`src/rtl/data_bus_master_pkg.sv`:
```
// -----------------------------------------------------------------------------
// data_bus_master_pkg
// Shared types and constants for the memory-stage bus master.
//   bus_state_t : transaction FSM states
//   DEV_MEM/DEV_FP : device select codes carried in address bits [15:12]
//   BUS_W       : bus address/data width
// -----------------------------------------------------------------------------
`timescale 1ns/1ps
package data_bus_master_pkg;

  localparam int BUS_W = 16;

  localparam logic [3:0] DEV_MEM = 4'h0;
  localparam logic [3:0] DEV_FP  = 4'h1;

  typedef enum logic [1:0] {IDLE, REQ, LAT, DONE} bus_state_t;

endpackage

```
`src/rtl/data_bus_master_if.sv`:
```
// -----------------------------------------------------------------------------
// data_bus_master_if
// Groups the pipeline request/response handshake and the avalon-side bus
// signals of the data bus master.
//   master modport : the bus master's view (drives strobes, address, response)
//   slave  modport : the environment's view (pipeline + bus slave)
// -----------------------------------------------------------------------------
`timescale 1ns/1ps
interface data_bus_master_if;

  // pipeline side
  logic                                  ReqValid;
  logic                                  ReqWrite;
  logic [data_bus_master_pkg::BUS_W-1:0] ReqAddr;
  logic [data_bus_master_pkg::BUS_W-1:0] ReqWdata;
  logic                                  Stall;
  logic                                  RespValid;
  logic [data_bus_master_pkg::BUS_W-1:0] RespData;
  logic                                  BusErr;
  logic                                  ErrSticky;

  // bus side
  logic [data_bus_master_pkg::BUS_W-1:0] DataAddr;
  logic [data_bus_master_pkg::BUS_W-1:0] BusWrData;
  logic [data_bus_master_pkg::BUS_W-1:0] BusRdData;
  logic                                  ReadData;
  logic                                  WriteData;
  logic                                  Waitreq;

  modport master (
    input  ReqValid, ReqWrite, ReqAddr, ReqWdata, BusRdData, Waitreq,
    output Stall, RespValid, RespData, BusErr, ErrSticky,
           DataAddr, BusWrData, ReadData, WriteData
  );

  modport slave (
    output ReqValid, ReqWrite, ReqAddr, ReqWdata, BusRdData, Waitreq,
    input  Stall, RespValid, RespData, BusErr, ErrSticky,
           DataAddr, BusWrData, ReadData, WriteData
  );

endinterface

```
`src/rtl/data_bus_master.sv`:
```
// -----------------------------------------------------------------------------
// data_bus_master
// Memory-stage bus master: takes one load/store from the pipeline, presents
// it on the bus until Waitreq drops, waits out the fixed read latency, then
// issues a one-cycle response. A request stuck behind Waitreq is aborted after
// TIMEOUT_CYCLES cycles with BusErr and a sticky error flag.
//
// Ports:
//   clk  : system clock, rising edge
//   rst  : asynchronous active-high reset
//   bus  : data_bus_master_if.master (pipeline handshake + bus signals)
//
// Parameters:
//   READ_LATENCY   : 0..7 cycles from read acceptance to valid BusRdData
//   TIMEOUT_CYCLES : 1..255 Waitreq-high cycles tolerated in REQ
//
// State | Meaning
// IDLE  | waiting for ReqValid; latches the request when it appears
// REQ   | strobe on bus, holding address/data until Waitreq is low
// LAT   | read accepted, counting down to the read-data cycle
// DONE  | one-cycle response, pipeline released
// -----------------------------------------------------------------------------
`timescale 1ns/1ps
module data_bus_master
  import data_bus_master_pkg::*;
#(
  parameter int READ_LATENCY   = 1,
  parameter int TIMEOUT_CYCLES = 255
) (
  input  logic                   clk,
  input  logic                   rst,
  data_bus_master_if.master      bus
);

  // Counter load/compare values; LAT is never entered when READ_LATENCY is 0.
  localparam logic [2:0] LCNT_INIT = (READ_LATENCY > 0) ? 3'(READ_LATENCY - 1) : 3'd0;
  localparam logic [7:0] TCNT_LAST = 8'(TIMEOUT_CYCLES - 1);

  bus_state_t         state_q, state_d;
  logic               wr_q, wr_d;
  logic [BUS_W-1:0]   addr_q, addr_d;
  logic [BUS_W-1:0]   wdata_q, wdata_d;
  logic [BUS_W-1:0]   rdata_q, rdata_d;
  logic               err_q, err_d;
  logic               sticky_q, sticky_d;
  logic [7:0]         tcnt_q, tcnt_d;
  logic [2:0]         lcnt_q, lcnt_d;

  always_ff @(posedge clk or posedge rst) begin
    if (rst) begin
      state_q  <= IDLE;
      wr_q     <= 1'b0;
      addr_q   <= '0;
      wdata_q  <= '0;
      rdata_q  <= '0;
      err_q    <= 1'b0;
      sticky_q <= 1'b0;
      tcnt_q   <= '0;
      lcnt_q   <= '0;
    end else begin
      state_q  <= state_d;
      wr_q     <= wr_d;
      addr_q   <= addr_d;
      wdata_q  <= wdata_d;
      rdata_q  <= rdata_d;
      err_q    <= err_d;
      sticky_q <= sticky_d;
      tcnt_q   <= tcnt_d;
      lcnt_q   <= lcnt_d;
    end
  end

  always_comb begin
    state_d  = state_q;
    wr_d     = wr_q;
    addr_d   = addr_q;
    wdata_d  = wdata_q;
    rdata_d  = rdata_q;
    err_d    = err_q;
    sticky_d = sticky_q;
    tcnt_d   = tcnt_q;
    lcnt_d   = lcnt_q;

    unique case (state_q)
      IDLE: begin
        if (bus.ReqValid) begin
          addr_d  = bus.ReqAddr;
          wdata_d = bus.ReqWdata;
          wr_d    = bus.ReqWrite;
          tcnt_d  = '0;
          err_d   = 1'b0;
          state_d = REQ;
        end
      end

      REQ: begin
        if (!bus.Waitreq) begin
          if (wr_q) begin
            state_d = DONE;
          end else if (READ_LATENCY == 0) begin
            rdata_d = bus.BusRdData;
            state_d = DONE;
          end else begin
            lcnt_d  = LCNT_INIT;
            state_d = LAT;
          end
        end else if (tcnt_q == TCNT_LAST) begin
          // Abort: the response carries zero data and the error pulse.
          rdata_d  = '0;
          err_d    = 1'b1;
          sticky_d = 1'b1;
          state_d  = DONE;
        end else begin
          tcnt_d = tcnt_q + 8'd1;
        end
      end

      LAT: begin
        if (lcnt_q == 3'd0) begin
          rdata_d = bus.BusRdData;
          state_d = DONE;
        end else begin
          lcnt_d = lcnt_q - 3'd1;
        end
      end

      DONE: begin
        err_d   = 1'b0;
        state_d = IDLE;
      end

      default: state_d = IDLE;
    endcase
  end

  // Strobes decode straight from the state flop so an async reset drops them
  // in the same cycle.
  assign bus.ReadData  = (state_q == REQ) && !wr_q;
  assign bus.WriteData = (state_q == REQ) &&  wr_q;

  assign bus.Stall     = (state_q == IDLE) ? bus.ReqValid : (state_q != DONE);
  assign bus.RespValid = (state_q == DONE);
  assign bus.BusErr    = err_q;
  assign bus.ErrSticky = sticky_q;
  assign bus.RespData  = rdata_q;
  assign bus.DataAddr  = addr_q;
  assign bus.BusWrData = wdata_q;

endmodule

```
`src/flat_wrapper.sv`:
```
// flat-port wrapper written by rule: the top's interface ports become plain ports
module data_bus_master_flat import data_bus_master_pkg::*;
#(
  parameter int READ_LATENCY   = 1,
  parameter int TIMEOUT_CYCLES = 255
)
  (clk, rst, bus_ReqValid, bus_ReqWrite, bus_ReqAddr, bus_ReqWdata, bus_BusRdData, bus_Waitreq, bus_Stall, bus_RespValid, bus_RespData, bus_BusErr, bus_ErrSticky, bus_DataAddr, bus_BusWrData, bus_ReadData, bus_WriteData);
  data_bus_master_if bus_i ();
  input  logic clk;
  input  logic rst;
  input wire logic [$bits(bus_i.ReqValid)-1:0] bus_ReqValid;
  input wire logic [$bits(bus_i.ReqWrite)-1:0] bus_ReqWrite;
  input wire logic [$bits(bus_i.ReqAddr)-1:0] bus_ReqAddr;
  input wire logic [$bits(bus_i.ReqWdata)-1:0] bus_ReqWdata;
  input wire logic [$bits(bus_i.BusRdData)-1:0] bus_BusRdData;
  input wire logic [$bits(bus_i.Waitreq)-1:0] bus_Waitreq;
  output wire logic [$bits(bus_i.Stall)-1:0] bus_Stall;
  output wire logic [$bits(bus_i.RespValid)-1:0] bus_RespValid;
  output wire logic [$bits(bus_i.RespData)-1:0] bus_RespData;
  output wire logic [$bits(bus_i.BusErr)-1:0] bus_BusErr;
  output wire logic [$bits(bus_i.ErrSticky)-1:0] bus_ErrSticky;
  output wire logic [$bits(bus_i.DataAddr)-1:0] bus_DataAddr;
  output wire logic [$bits(bus_i.BusWrData)-1:0] bus_BusWrData;
  output wire logic [$bits(bus_i.ReadData)-1:0] bus_ReadData;
  output wire logic [$bits(bus_i.WriteData)-1:0] bus_WriteData;
  assign bus_i.ReqValid = bus_ReqValid;
  assign bus_i.ReqWrite = bus_ReqWrite;
  assign bus_i.ReqAddr = bus_ReqAddr;
  assign bus_i.ReqWdata = bus_ReqWdata;
  assign bus_i.BusRdData = bus_BusRdData;
  assign bus_i.Waitreq = bus_Waitreq;
  assign bus_Stall = bus_i.Stall;
  assign bus_RespValid = bus_i.RespValid;
  assign bus_RespData = bus_i.RespData;
  assign bus_BusErr = bus_i.BusErr;
  assign bus_ErrSticky = bus_i.ErrSticky;
  assign bus_DataAddr = bus_i.DataAddr;
  assign bus_BusWrData = bus_i.BusWrData;
  assign bus_ReadData = bus_i.ReadData;
  assign bus_WriteData = bus_i.WriteData;
  data_bus_master #(.READ_LATENCY(READ_LATENCY), .TIMEOUT_CYCLES(TIMEOUT_CYCLES)) u_core (.clk(clk), .rst(rst), .bus(bus_i));
endmodule
```
`config.mk`:
```
export PLATFORM = ihp-sg13g2
export DESIGN_NAME = data_bus_master_flat
export DESIGN_NICKNAME = d
export VERILOG_FILES = /design/src/rtl/data_bus_master_pkg.sv /design/src/rtl/data_bus_master_if.sv /design/src/rtl/data_bus_master.sv /design/src/flat_wrapper.sv
export SDC_FILE = /design/constraint.sdc
export NUM_CORES = 1
export LEC_CHECK = 0
export BUFFER_PORTS_ARGS = -buffer_cell sg13g2_buf_4
export CORE_MARGIN = 30
export CORE_UTILIZATION = 46
export CTS_BUF_LIST = sg13g2_buf_4 sg13g2_buf_8
export DETAILED_ROUTE_END_ITERATION = 8
export HOLD_SLACK_MARGIN = 0.12
export PLACE_DENSITY = 0.76
export SLEW_MARGIN = 20
export SYNTH_ARGS = -nofsm -noshare
export SYNTH_HDL_FRONTEND = slang
export SYNTH_SLANG_ARGS = --single-unit
```
`constraint.sdc`:
```
create_clock -name clk -period 1.8 [get_ports clk]
set_clock_uncertainty 0.1 [all_clocks]
set_input_delay 0.27 -clock clk [delete_from_list [all_inputs] [get_ports clk]]
set_output_delay 0.27 -clock clk [all_outputs]
set_load 0.02 [all_outputs]
```
==> impl_results.md, run 1 <==
* CTS Buf Count at 17
* Top cell family by delay on the critical path: compound AO/OA/AOI/OAI gates
* First-pass GRT wire length at 17.6 mm
* Reg2Reg Depth at 5
* Initial core utilization at 47.0%
* Required time worst endpoint at 1900 ps
* # fillers at 425
* Syn avg cell area at 21.5 um^2
* Fraction of final layout cells sized beyond drive strength 1 at 30.9%
* Period Utilization, post-route at 83.2%
* # IOs at 107
* Max-cap violations at 0
* Clock transition at path regs at 30 ps
* DIE WIDTH at 164 um
* DIE AREA at 26,900 um^2
* Share of the yosys chip area belonging to registers at 63.0%
* Post-Route WL at 12.2 mm
* Row count at 27
* Max-fanout violation count at 1
* Failing checks: max-fanout violations
* Net Count, Synth at 284
* Distinct cells, synth at 29
* Crit Path Category: reg -> reg
* Final max-slew violation count at 0
* Final hold violation count at 0
* Input/output buffers at 106
* Critical Path End Type: flip-flop
* Gpl congestion at 0.548
* Pre-antenna DRT Iters at 4
* Starting DRC count in detailed routing at 72
* DRC Markers at 0
* Post-DRT Antenna Nets at 0
* Vias in the first global route at 2,441
* Final setup viols at 0
* All-Layer GR Usage at 6.25%
* Fmax at 667 MHz
* CP max stage delay at 390 ps
* Post-Layout Cell Count at 418
* Initial antenna violation count at 0
* Most common cell in the netlist: dfrbpq_1
* #FFs+latches synth at 64
* WL/cell at 29.1 um
* Cell Chain, Critical Path: and4_1 -> nand4_1 -> a22oi_1 -> buf_1 -> o21ai_1
* Core footprint at 10,600 um^2
* H-tree levels at 4
* Worst Tran Pin Value at 385 ps
* PD cells at 771 nW/um^2
* Final Net Count at 473
* WHS Path Cells at 5
* Share of the synthesized area in the top cell type at 63.0%
* CP Launch Type: flip-flop
* Synth area leaders: dfrbpq_1 63%, mux2_1 12%, o21ai_1 4.0%, nand2_1 3.2%, inv_1 2.6%
* Area Overhead vs Synth at 55.8%
* Ys flop type: dfrbpq_1
* Setup_tns at 0 ps
* Cell area after synthesis at 4970 um^2
* Die H at 164 um
* Leak Pwr at 0.262 uW
* Grt total ovfl at 0
* Top cell type by total area after synthesis: dfrbpq_1
* Hold Path Class: in -> reg
* CP Max Fanout at 7
* Well Taps at 0
* Arrival time worst endpoint at 1600 ps
* Hold slack final at 139 ps
* Largest net degree at the start of global routing at 17
* Maximum clock path buffer count at 2
* Syn Inst Count at 231
* Worst path depth at 5
* CTS Sinks at 64
* Worst-Skew Late Latency at 330 ps
* Outcome: finished, violations left
* CP bufs+invs at 1
* Vias post-DR at 2,187
* Final HPWL DP at 9.23 mm
* Maximum vdd ir drop at 0.0106 V
* # diodes at 0
* RSZ-0062 raised after global routing: false
* TritonCTS clock tree: done
* YS warnings at 1
* Slew margin rel. at 84.7%
* Minimum clock period at 1500 ps
* Clock root cell: buf_4
* Vias per cell at 5.23
* Placed Cells at 351
* Synth top cells by count: 64 x dfrbpq_1, 34 x mux2_1, 24 x inv_1
* Worst path slowest cell: a22oi_1
-- timing repair --
| item | 4_1_cts | 5_1_grt |
|---|---|---|
| setup buffers | 0 | 0 |
| hold buffers | 50 | 0 |
| resized for setup | 0 | 0 |
| endpoints found under the hold margin | 52 | 0 |
| setup endpoints to repair | 0 | 0 |
-- worst paths after layout --
path	end	slack, ps	from
max in group asynchronous	u_core.bus.DataAddr[10]	930	rst
worst min register to register	u_core.bus.ErrSticky	190	u_core.bus.ErrSticky
min in group asynchronous	u_core.bus.BusWrData[2]	210	rst
worst max-delay path	u_core.bus.RespData[1]	300	u_core.tcnt_q[4]
worst min-delay path	u_core.state_q[0]	140	bus_ReqValid
worst max register to register	u_core.bus.RespData[1]	300	u_core.tcnt_q[4]
-- registers in the layout, summed over array words and instances (netlist names) --
| register | flops |
|---|---|
| u_core.bus.BusWrData | 16 |
| u_core.bus.DataAddr | 16 |
| u_core.bus.RespData | 16 |
| u_core.tcnt_q | 8 |
| u_core.lcnt_q | 3 |
| u_core.state_q | 2 |
| u_core.bus.BusErr | 1 |
| u_core.bus.ErrSticky | 1 |
| u_core.wr_q | 1 |
-- layout by cell type (no fill, tap or decap), drive strengths merged, types with 5 or more instances in the layout --
cell           n
buf          148
inv           24
mux2          34
dfrbpq        64
dlygate4sd3   50
nor2          11
o21ai         22
nor2b          5
xor2           5
nand2         22
-- routing by layer --
layer	global-route usage (%)	routed length (um)
Metal2	16.1	6820
Metal3	9.63	5270
Metal5	0	0
Metal4	0	88
-- worst min-delay path, stage by stage --
cell,delay [ps]
buf_4,60
inv_1,40
nor2_1,40
a21oi_1,50
o21ai_1,60
-- area by class of cell --
class	count	area [um^2]	area share [%]
sequential	64	3140	40.5
timing repair buffer	181	2560	33.0
multi-input combinational	132	1530	19.8
inverter	24	131	1.69
clock buffer	17	392	5.06
-- cells by family (layout without fill, tap and decap cells) --
logic type	after synthesis	after routing	share of synthesized area (%)
simple gates	60	60	10.5
compound gates	33	33	6.46
buf+inv	35	222	6.13
mux	34	34	12.4
flops	64	64	63.0
xor+xnor	5	5	1.46
-- where the power goes --
part	switching (uW)	internal [uW]
sequential	230	2730
combinational	904	1070
clock	370	667
total	1500	4470
-- stage by stage --
stage	util (%)	worst slack [ps]	total power, uW	area [um^2]
6_report	73.2	302	5970	7750
4_1_cts	73.2	282	6040	7750
3_5_place_dp	61.8	302	4920	6540
5_1_grt	73.2	152	6260	7750
2_1_floorplan	-	101	4020	4970
3_3_place_gp	61.8	366	4870	6540
Note: power is estimated with default switching activity, not from simulation.
==> run 2: changes to the inputs <==
Settings changed: ABC_AREA set to 1, CORE_UTILIZATION 46 to 47, PLACE_DENSITY 0.76 to 0.77.
Clock period 1.8 ns to 1.3 ns, I/O delays scaled along.
==> run 2 against run 1 <==
  * The flow still finishes with violations (max-fanout violations)
  * Synthesized cell count is 12% higher
  * Synthesized area is 1.3% higher
  * Critical path depth stayed put
  * Clock-buffer cell count stayed put
  * Combinational power is 49% higher
  * Design area is 3.1% higher
  * Largest cell class unchanged
  * Highest routed layer unchanged
==> impl_results.md, run 2 <==
* Outcome: finished, violations left (unchanged)
* Failing checks: max-fanout violations (unchanged)
* # IOs at 107 (unchanged)
* Gpl congestion at 0.560 (was 0.548)
* Post-DRT Antenna Nets at 0 (unchanged)
* WL/cell at 30.7 um (was 29.1 um)
* Grt total ovfl at 0 (unchanged)
* Most common cell after layout, fill and taps aside: buf_4 (unchanged)
* Worst Tran Pin Value at 239 ps (was 385 ps)
* Distinct cells, synth at 20 (was 29)
* CP Launch Type: flip-flop (unchanged)
* Post-Route WL at 14.0 mm (was 12.2 mm)
* Minimum clock period at 1260 ps
* Net Count, Synth at 312 (was 284)
* Max-fanout violation count at 1 (unchanged)
* Final HPWL DP at 9.80 mm (was 9.23 mm)
* Syn Inst Count at 259 (was 231)
* Fraction of final layout cells sized beyond drive strength 1 at 32.7% (was 30.9%)
* Period Utilization, post-route at 96.6%
* Most common cell in the netlist: dfrbpq_1 (unchanged)
* # diodes at 0 (unchanged)
* Placed Cells at 384 (was 351)
* Synth top cells by count: 64 x dfrbpq_1, 63 x nand2_1, 32 x mux2_1 (was 64 x dfrbpq_1, 34 x mux2_1, 24 x inv_1)
* Initial core utilization at 47.8% (was 47.0%)
* Share of the synthesized area in the top cell type at 62.2% (was 63.0%)
* # fillers at 385 (was 425)
* Vias post-DR at 2,536 (was 2,187)
* CTS Buf Count at 17 (unchanged)
* CTS Sinks at 64 (unchanged)
* Hold slack final at 172 ps (was 139 ps)
* Worst-Skew Late Latency at 330 ps (about the same)
* Fmax at 796 MHz
* Ys flop type: dfrbpq_1 (unchanged)
* Total power at 8570 uW (was 5970 uW)
* Vias in the first global route at 2,727 (was 2,441)
* Arrival time worst endpoint at 960 ps (was 1600 ps)
* First-pass GRT wire length at 20.5 mm (was 17.6 mm)
* DRC Markers at 0 (unchanged)
* Top cell type by total area after synthesis: dfrbpq_1 (unchanged)
* Row count at 27 (unchanged)
* DP Worst Slack at 78.4 ps (was 302 ps)
* Crit Path Category: reg -> out (was reg -> reg)
* WHS Path Cells at 2 (was 5)
* Initial antenna violation count at 0 (unchanged)
* Area Overhead vs Synth at 58.5% (was 55.8%)
* DIE WIDTH at 164 um (about the same)
* Routed Metal2 length at 7.60 mm (was 6.82 mm)
* Setup slack after layout at 43.9 ps (was 302 ps)
* Hold Path Class: reg -> reg (was in -> reg)
* Cell area after synthesis at 5040 um^2 (was 4970 um^2)
* Cell Chain, Critical Path: inv_2 -> nand2_2 -> buf_4 -> nor2_1 -> buf_4 (was and4_1 -> nand4_1 -> a22oi_1 -> buf_1 -> o21ai_1)
* Largest net degree at the start of global routing at 17 (unchanged)
* Well Taps at 0 (unchanged)
* Clock transition at path regs at 30 ps (about the same)
* Final Net Count at 510 (was 473)
* Input/output buffers at 106 (unchanged)
* Starting DRC count in detailed routing at 146 (was 72)
* #FFs+latches synth at 64 (unchanged)
* Leak Pwr at 0.251 uW (was 0.262 uW)
* YS warnings at 1 (unchanged)
* Worst min-delay path endpoint: u_core.lcnt_q[2] (was u_core.state_q[0])
* Reg2Reg Depth at 6 (was 5)
* Register area at 3140 um^2 (about the same)
* Worst path slowest cell: dfrbpq_2 (was a22oi_1)
* Setup_tns at 0 ps (unchanged)
* Commonest cells after routing, fill and taps aside: 108 x buf_4, 62 x dfrbpq_1, 61 x nand2_1 (was 107 x buf_4, 64 x dfrbpq_1, 50 x dlygate4sd3_1)
* CP bufs+invs at 3 (was 1)
* Slew margin rel. at 90.5% (was 84.7%)
* Wire length on Metal4 at 436 um (was 88 um)
* Maximum clock path buffer count at 2 (unchanged)
* Syn avg cell area at 19.5 um^2 (was 21.5 um^2)
* CP max stage delay at 210 ps (was 390 ps)
* Reg2reg end: u_core.bus.RespData[12] (was u_core.bus.RespData[1])
* Die H at 164 um (about the same)
* Synth area leaders: dfrbpq_1 62%, mux2_1 12%, nand2_1 9.1%, o21ai_1 4.9%, nor2_1 1.9% (was dfrbpq_1 63%, mux2_1 12%, o21ai_1 4.0%, nand2_1 3.2%, inv_1 2.6%)
* Final max-slew violation count at 0 (unchanged)
* Share of the yosys chip area belonging to registers at 62.2% (was 63.0%)
* Most frequent CP cell: buf_4
* H-tree levels at 4 (unchanged)
* Vias per cell at 5.57 (was 5.23)
* DIE AREA at 26,700 um^2 (was 26,900 um^2)
* Routed length on Metal3 at 5.93 mm (was 5.27 mm)
* Min-delay src: u_core.lcnt_q[2] (was bus_ReqValid)
* PD cells at 1070 nW/um^2 (was 771 nW/um^2)
* Post-Layout Cell Count at 455 (was 418)
* Pre-antenna DRT Iters at 4 (unchanged)
* TritonCTS clock tree: done (unchanged)
* Area of the multi-input gates at 1690 um^2 (was 1530 um^2)
* Flop-to-flop setup slack at 70 ps (was 300 ps)
* Top cell family by delay on the critical path: buffers and inverters (was compound AO/OA/AOI/OAI gates)
* Max-cap violations at 0 (unchanged)
* Final hold violation count at 0 (unchanged)
* Required time worst endpoint at 1000 ps (was 1900 ps)
* All-Layer GR Usage at 7.20% (was 6.25%)
* Clock root cell: buf_4 (unchanged)
* Reg-to-Reg Start: u_core.lcnt_q[0] (was u_core.tcnt_q[4])
* Core footprint at 10,500 um^2 (was 10,600 um^2)
* CP Max Fanout at 5 (was 7)
* Critical Path End Type: primary output (was flip-flop)
* Maximum vdd ir drop at 0.00906 V (was 0.0106 V)
* Final setup viols at 0 (unchanged)
* RSZ-0062 raised after global routing: true (was false)
-- run 2: changes by cell type after synthesis, sizes merged, moves of 4 or more --
cell,previous run,this run
and2,4,0
a21oi,4,10
o21ai,22,27
nand2,22,67
xor2,5,1
-- run 2: metal layers --
layer	vias to the layer above	part of all wire [%]	GRT usage, %
Metal5	-	0	0
Metal4	0	3.1	0.187
Metal3	77	42	11.1
Metal2	1169	54	18.4
Metal1	1290	-	-
-- run 2: layout make-up --
cell class              count  share of cell area (%)
flip-flops and latches     64                    39.3
repair buffers            187                    33.0
multi-input cells         166                    21.2
clock buffers              17                    4.91
inverters                  21                    1.59
-- run 2: worst min-delay path, delay by kind of cell, from the launching register on --
family / cells / cell delay [ps]
flops: 1 / 170
buf+inv: 1 / 40
compound gates: 1 / 30
-- run 2: power by group --
part	switching, uW	internal (uW)	total (uW)
clock network	525	925	1450
logic	1490	1480	2960
registers	366	3790	4160
total	2380	6200	8570
-- run 2: stage by stage --
| step | utilization (%) | cell area, um^2 |
|---|---|---|
| 2_1_floorplan | - | 5040 |
| 3_3_place_gp | 63.6 | 6700 |
| 3_5_place_dp | 63.6 | 6700 |
| 4_1_cts | 75.3 | 7940 |
| 5_1_grt | 75.8 | 7990 |
| 6_report | 75.8 | 7990 |
-- run 2: worst max path at each step --
stage                                  from                     end  slack [ps]  cells after the start
after global placement     u_core.tcnt_q[4]  u_core.bus.RespData[1]         140                      7
after detailed placement   u_core.tcnt_q[0]  u_core.bus.RespData[3]          80                      8
after floorplan           u_core.state_q[0]               bus_Stall         220                      5
after global routing      u_core.state_q[1]            bus_ReadData         -10                      5
after CTS                 u_core.state_q[1]            bus_ReadData           9                      4
final                     u_core.state_q[1]            bus_ReadData          40                      5
-- run 2: logic make-up after synthesis --
family | Yosys count | synth area share, %
xor gates and xnor gates | 1 | 0.288
DFF | 64 | 62.2
AOI/OAI and AO/OA | 38 | 6.88
and+or+nand+nor | 95 | 14.7
muxes | 32 | 11.5
buffers and inverters | 29 | 4.43
-- run 2: what timing repair did --
action | in CTS | in global routing
setup endpoints to repair | 3 | 36
hold buffers | 52 | 0
pin swaps | 1 | 2
setup buffers | 1 | 3
gates resized for setup | 1 | 9
hold endpoints to repair | 61 | 0
==> run 3: changes to the inputs <==
Settings changed: CORE_UTILIZATION 47 to 30, PLACE_DENSITY 0.77 to 0.52.
==> run 3 against run 2 <==
  * The flow still finishes with violations (max-fanout violations)
  * Largest cell class unchanged
  * Total power fell by 1.6%
  * Highest routed layer unchanged
  * Clock-buffer cell count stayed put
  * Non-clock buffer count increased by 4
  * Hold slack worse by 4.0 ps
==> impl_results.md, run 3 (synthesis results as in run 2) <==
* Post-Route WL at 12.4 mm (was 14.0 mm)
* Fraction of final layout cells sized beyond drive strength 1 at 31.4% (was 32.7%)
* Gpl congestion at 0.551 (was 0.560)
* PD cells at 1050 nW/um^2 (was 1070 nW/um^2)
* DRC Markers at 0 (unchanged)
* Leak Pwr at 0.606 uW (was 0.251 uW)
* CTS Sinks at 64 (unchanged)
* Commonest cells after routing, fill and taps aside: 107 x buf_4, 62 x nand2_1, 62 x dfrbpq_1 (was 108 x buf_4, 62 x dfrbpq_1, 61 x nand2_1)
* Crit Path Category: in -> out (was reg -> out)
* Register area at 3140 um^2 (unchanged)
* Post-Layout Cell Count at 459 (was 455)
* Post-DRT Antenna Nets at 0 (unchanged)
* Hold Path Class: reg -> reg (unchanged)
* # IOs at 107 (unchanged)
* Final HPWL DP at 10.0 mm (was 9.80 mm)
* Required time worst endpoint at 1000 ps (about the same)
* Most common cell after layout, fill and taps aside: buf_4 (unchanged)
* Arrival time worst endpoint at 950 ps (was 960 ps)
* Minimum clock period at 1240 ps (was 1260 ps)
* RSZ-0062 raised after global routing: true (unchanged)
* Vias per cell at 5.17 (was 5.57)
* Max-cap violations at 0 (unchanged)
* Placed Cells at 388 (was 384)
* DP Worst Slack at 86.8 ps (was 78.4 ps)
* Area Overhead vs Synth at 59.2% (was 58.5%)
* All-Layer GR Usage at 4.77% (was 7.20%)
* Total power at 8440 uW (was 8570 uW)
* Routed length on Metal3 at 4.98 mm (was 5.93 mm)
* Well Taps at 0 (unchanged)
* Wire length on Metal4 at 70 um (was 436 um)
* CP Launch Type: primary input (was flip-flop)
* Final Net Count at 514 (was 510)
* H-tree levels at 4 (unchanged)
* # fillers at 958 (was 385)
* DIE WIDTH at 190 um (was 164 um)
* Clock root cell: buf_4 (unchanged)
* Core footprint at 16,600 um^2 (was 10,500 um^2)
* Maximum clock path buffer count at 2 (unchanged)
* Final setup viols at 0 (unchanged)
* CP Max Fanout at 8 (was 5)
* Final hold violation count at 0 (unchanged)
* Largest net degree at the start of global routing at 17 (unchanged)
* Grt total ovfl at 0 (unchanged)
* Vias post-DR at 2,373 (was 2,536)
* TritonCTS clock tree: done (unchanged)
* Worst path slowest cell: dlygate4sd3_1 (was dfrbpq_2)
* Hold slack final at 168 ps (was 172 ps)
* Final max-slew violation count at 0 (unchanged)
* Die H at 190 um (was 164 um)
* Most frequent CP cell: buf_4 (unchanged)
* Starting DRC count in detailed routing at 54 (was 146)
* Setup slack after layout at 55.0 ps (was 43.9 ps)
* Cell Chain, Critical Path: dlygate4sd3_1 -> buf_4 -> nand2_2 -> buf_8 -> nand3_1 -> buf_4 (was inv_2 -> nand2_2 -> buf_4 -> nor2_1 -> buf_4)
* Vias in the first global route at 2,683 (was 2,727)
* Routed Metal2 length at 7.31 mm (was 7.60 mm)
* Failing checks: max-fanout violations (unchanged)
* Initial antenna violation count at 0 (unchanged)
* CP max stage delay at 350 ps (was 210 ps)
* DIE AREA at 35,900 um^2 (was 26,700 um^2)
* Worst Tran Pin Value at 245 ps (was 239 ps)
* Clock transition at path regs at 30 ps (about the same)
* WL/cell at 26.9 um (was 30.7 um)
* Pre-antenna DRT Iters at 4 (unchanged)
* Input/output buffers at 106 (unchanged)
* Slew margin rel. at 90.2% (was 90.5%)
* Critical Path End Type: primary output (unchanged)
* Max-fanout violation count at 1 (unchanged)
* First-pass GRT wire length at 18.9 mm (was 20.5 mm)
* Outcome: finished, violations left (unchanged)
* # diodes at 0 (unchanged)
* Fmax at 803 MHz (was 796 MHz)
* Period Utilization, post-route at 95.8% (was 96.6%)
* CTS Buf Count at 17 (unchanged)
* Worst-Skew Late Latency at 330 ps (about the same)
* Area of the multi-input gates at 1690 um^2 (about the same)
* Maximum vdd ir drop at 0.0122 V (was 0.00906 V)
* Initial core utilization at 30.4% (was 47.8%)
* Row count at 34 (was 27)
## run 3: changes by cell type in the layout (fill, tap and decap cells not counted), sizes merged
cell and change:
buf +3, dlygate4sd3 +1
## run 3: layout make-up
cell class	count	share of cell area [%]
inverters	21	1.58
repair buffers	191	33.4
clock buffers	17	4.88
flip-flops and latches	64	39.1
multi-input cells	166	21.0
## run 3: worst max-delay path, delay by kind of cell
kind,cells,cell delay [ps]
simple gates,2,110
buf+inv,4,650
## run 3: per-layer routing
metal	vias up	GRT usage [%]	share of wire, %
Metal5	-	0	0
Metal4	0	0	0.57
Metal3	20	7.17	40
Metal2	1054	12.5	59
Metal1	1299	-	-
## run 3: per-stage QoR
step           area (um^2)  util (%)  TNS [ps]
6_report              8020      48.3         0
2_1_floorplan         5040         -         0
4_1_cts               7970      48.0         0
3_3_place_gp          6740      40.6         0
3_5_place_dp          6740      40.6         0
5_1_grt               8020      48.3     -26.6
## run 3: repair_timing
item / 4_1_cts / 5_1_grt
resized for setup: 2 / 5
hold buffers: 52 / 1
endpoints found under the setup margin: 3 / 17
pin swaps: 0 / 2
setup buffers: 0 / 2
hold endpoints to repair: 58 / 1
## run 3: power by group
group | internal [uW] | switching, uW
logic | 1480 | 1390
registers | 3790 | 323
clock network | 924 | 527
## run 3: final timing paths
kind / slack [ps] / cells past startpoint / from / to
hold / removal: 170 / 2 / u_core.lcnt_q[2] / u_core.lcnt_q[2]
min in group asynchronous: 440 / 4 / rst / u_core.bus.RespData[5]
hold reg to reg: 170 / 2 / u_core.lcnt_q[2] / u_core.lcnt_q[2]
max in group asynchronous: 300 / 5 / rst / u_core.bus.DataAddr[4]
setup reg to reg: 110 / 8 / u_core.state_q[1] / u_core.bus.RespData[11]
setup / recovery: 60 / 6 / bus_ReqValid / bus_Stall
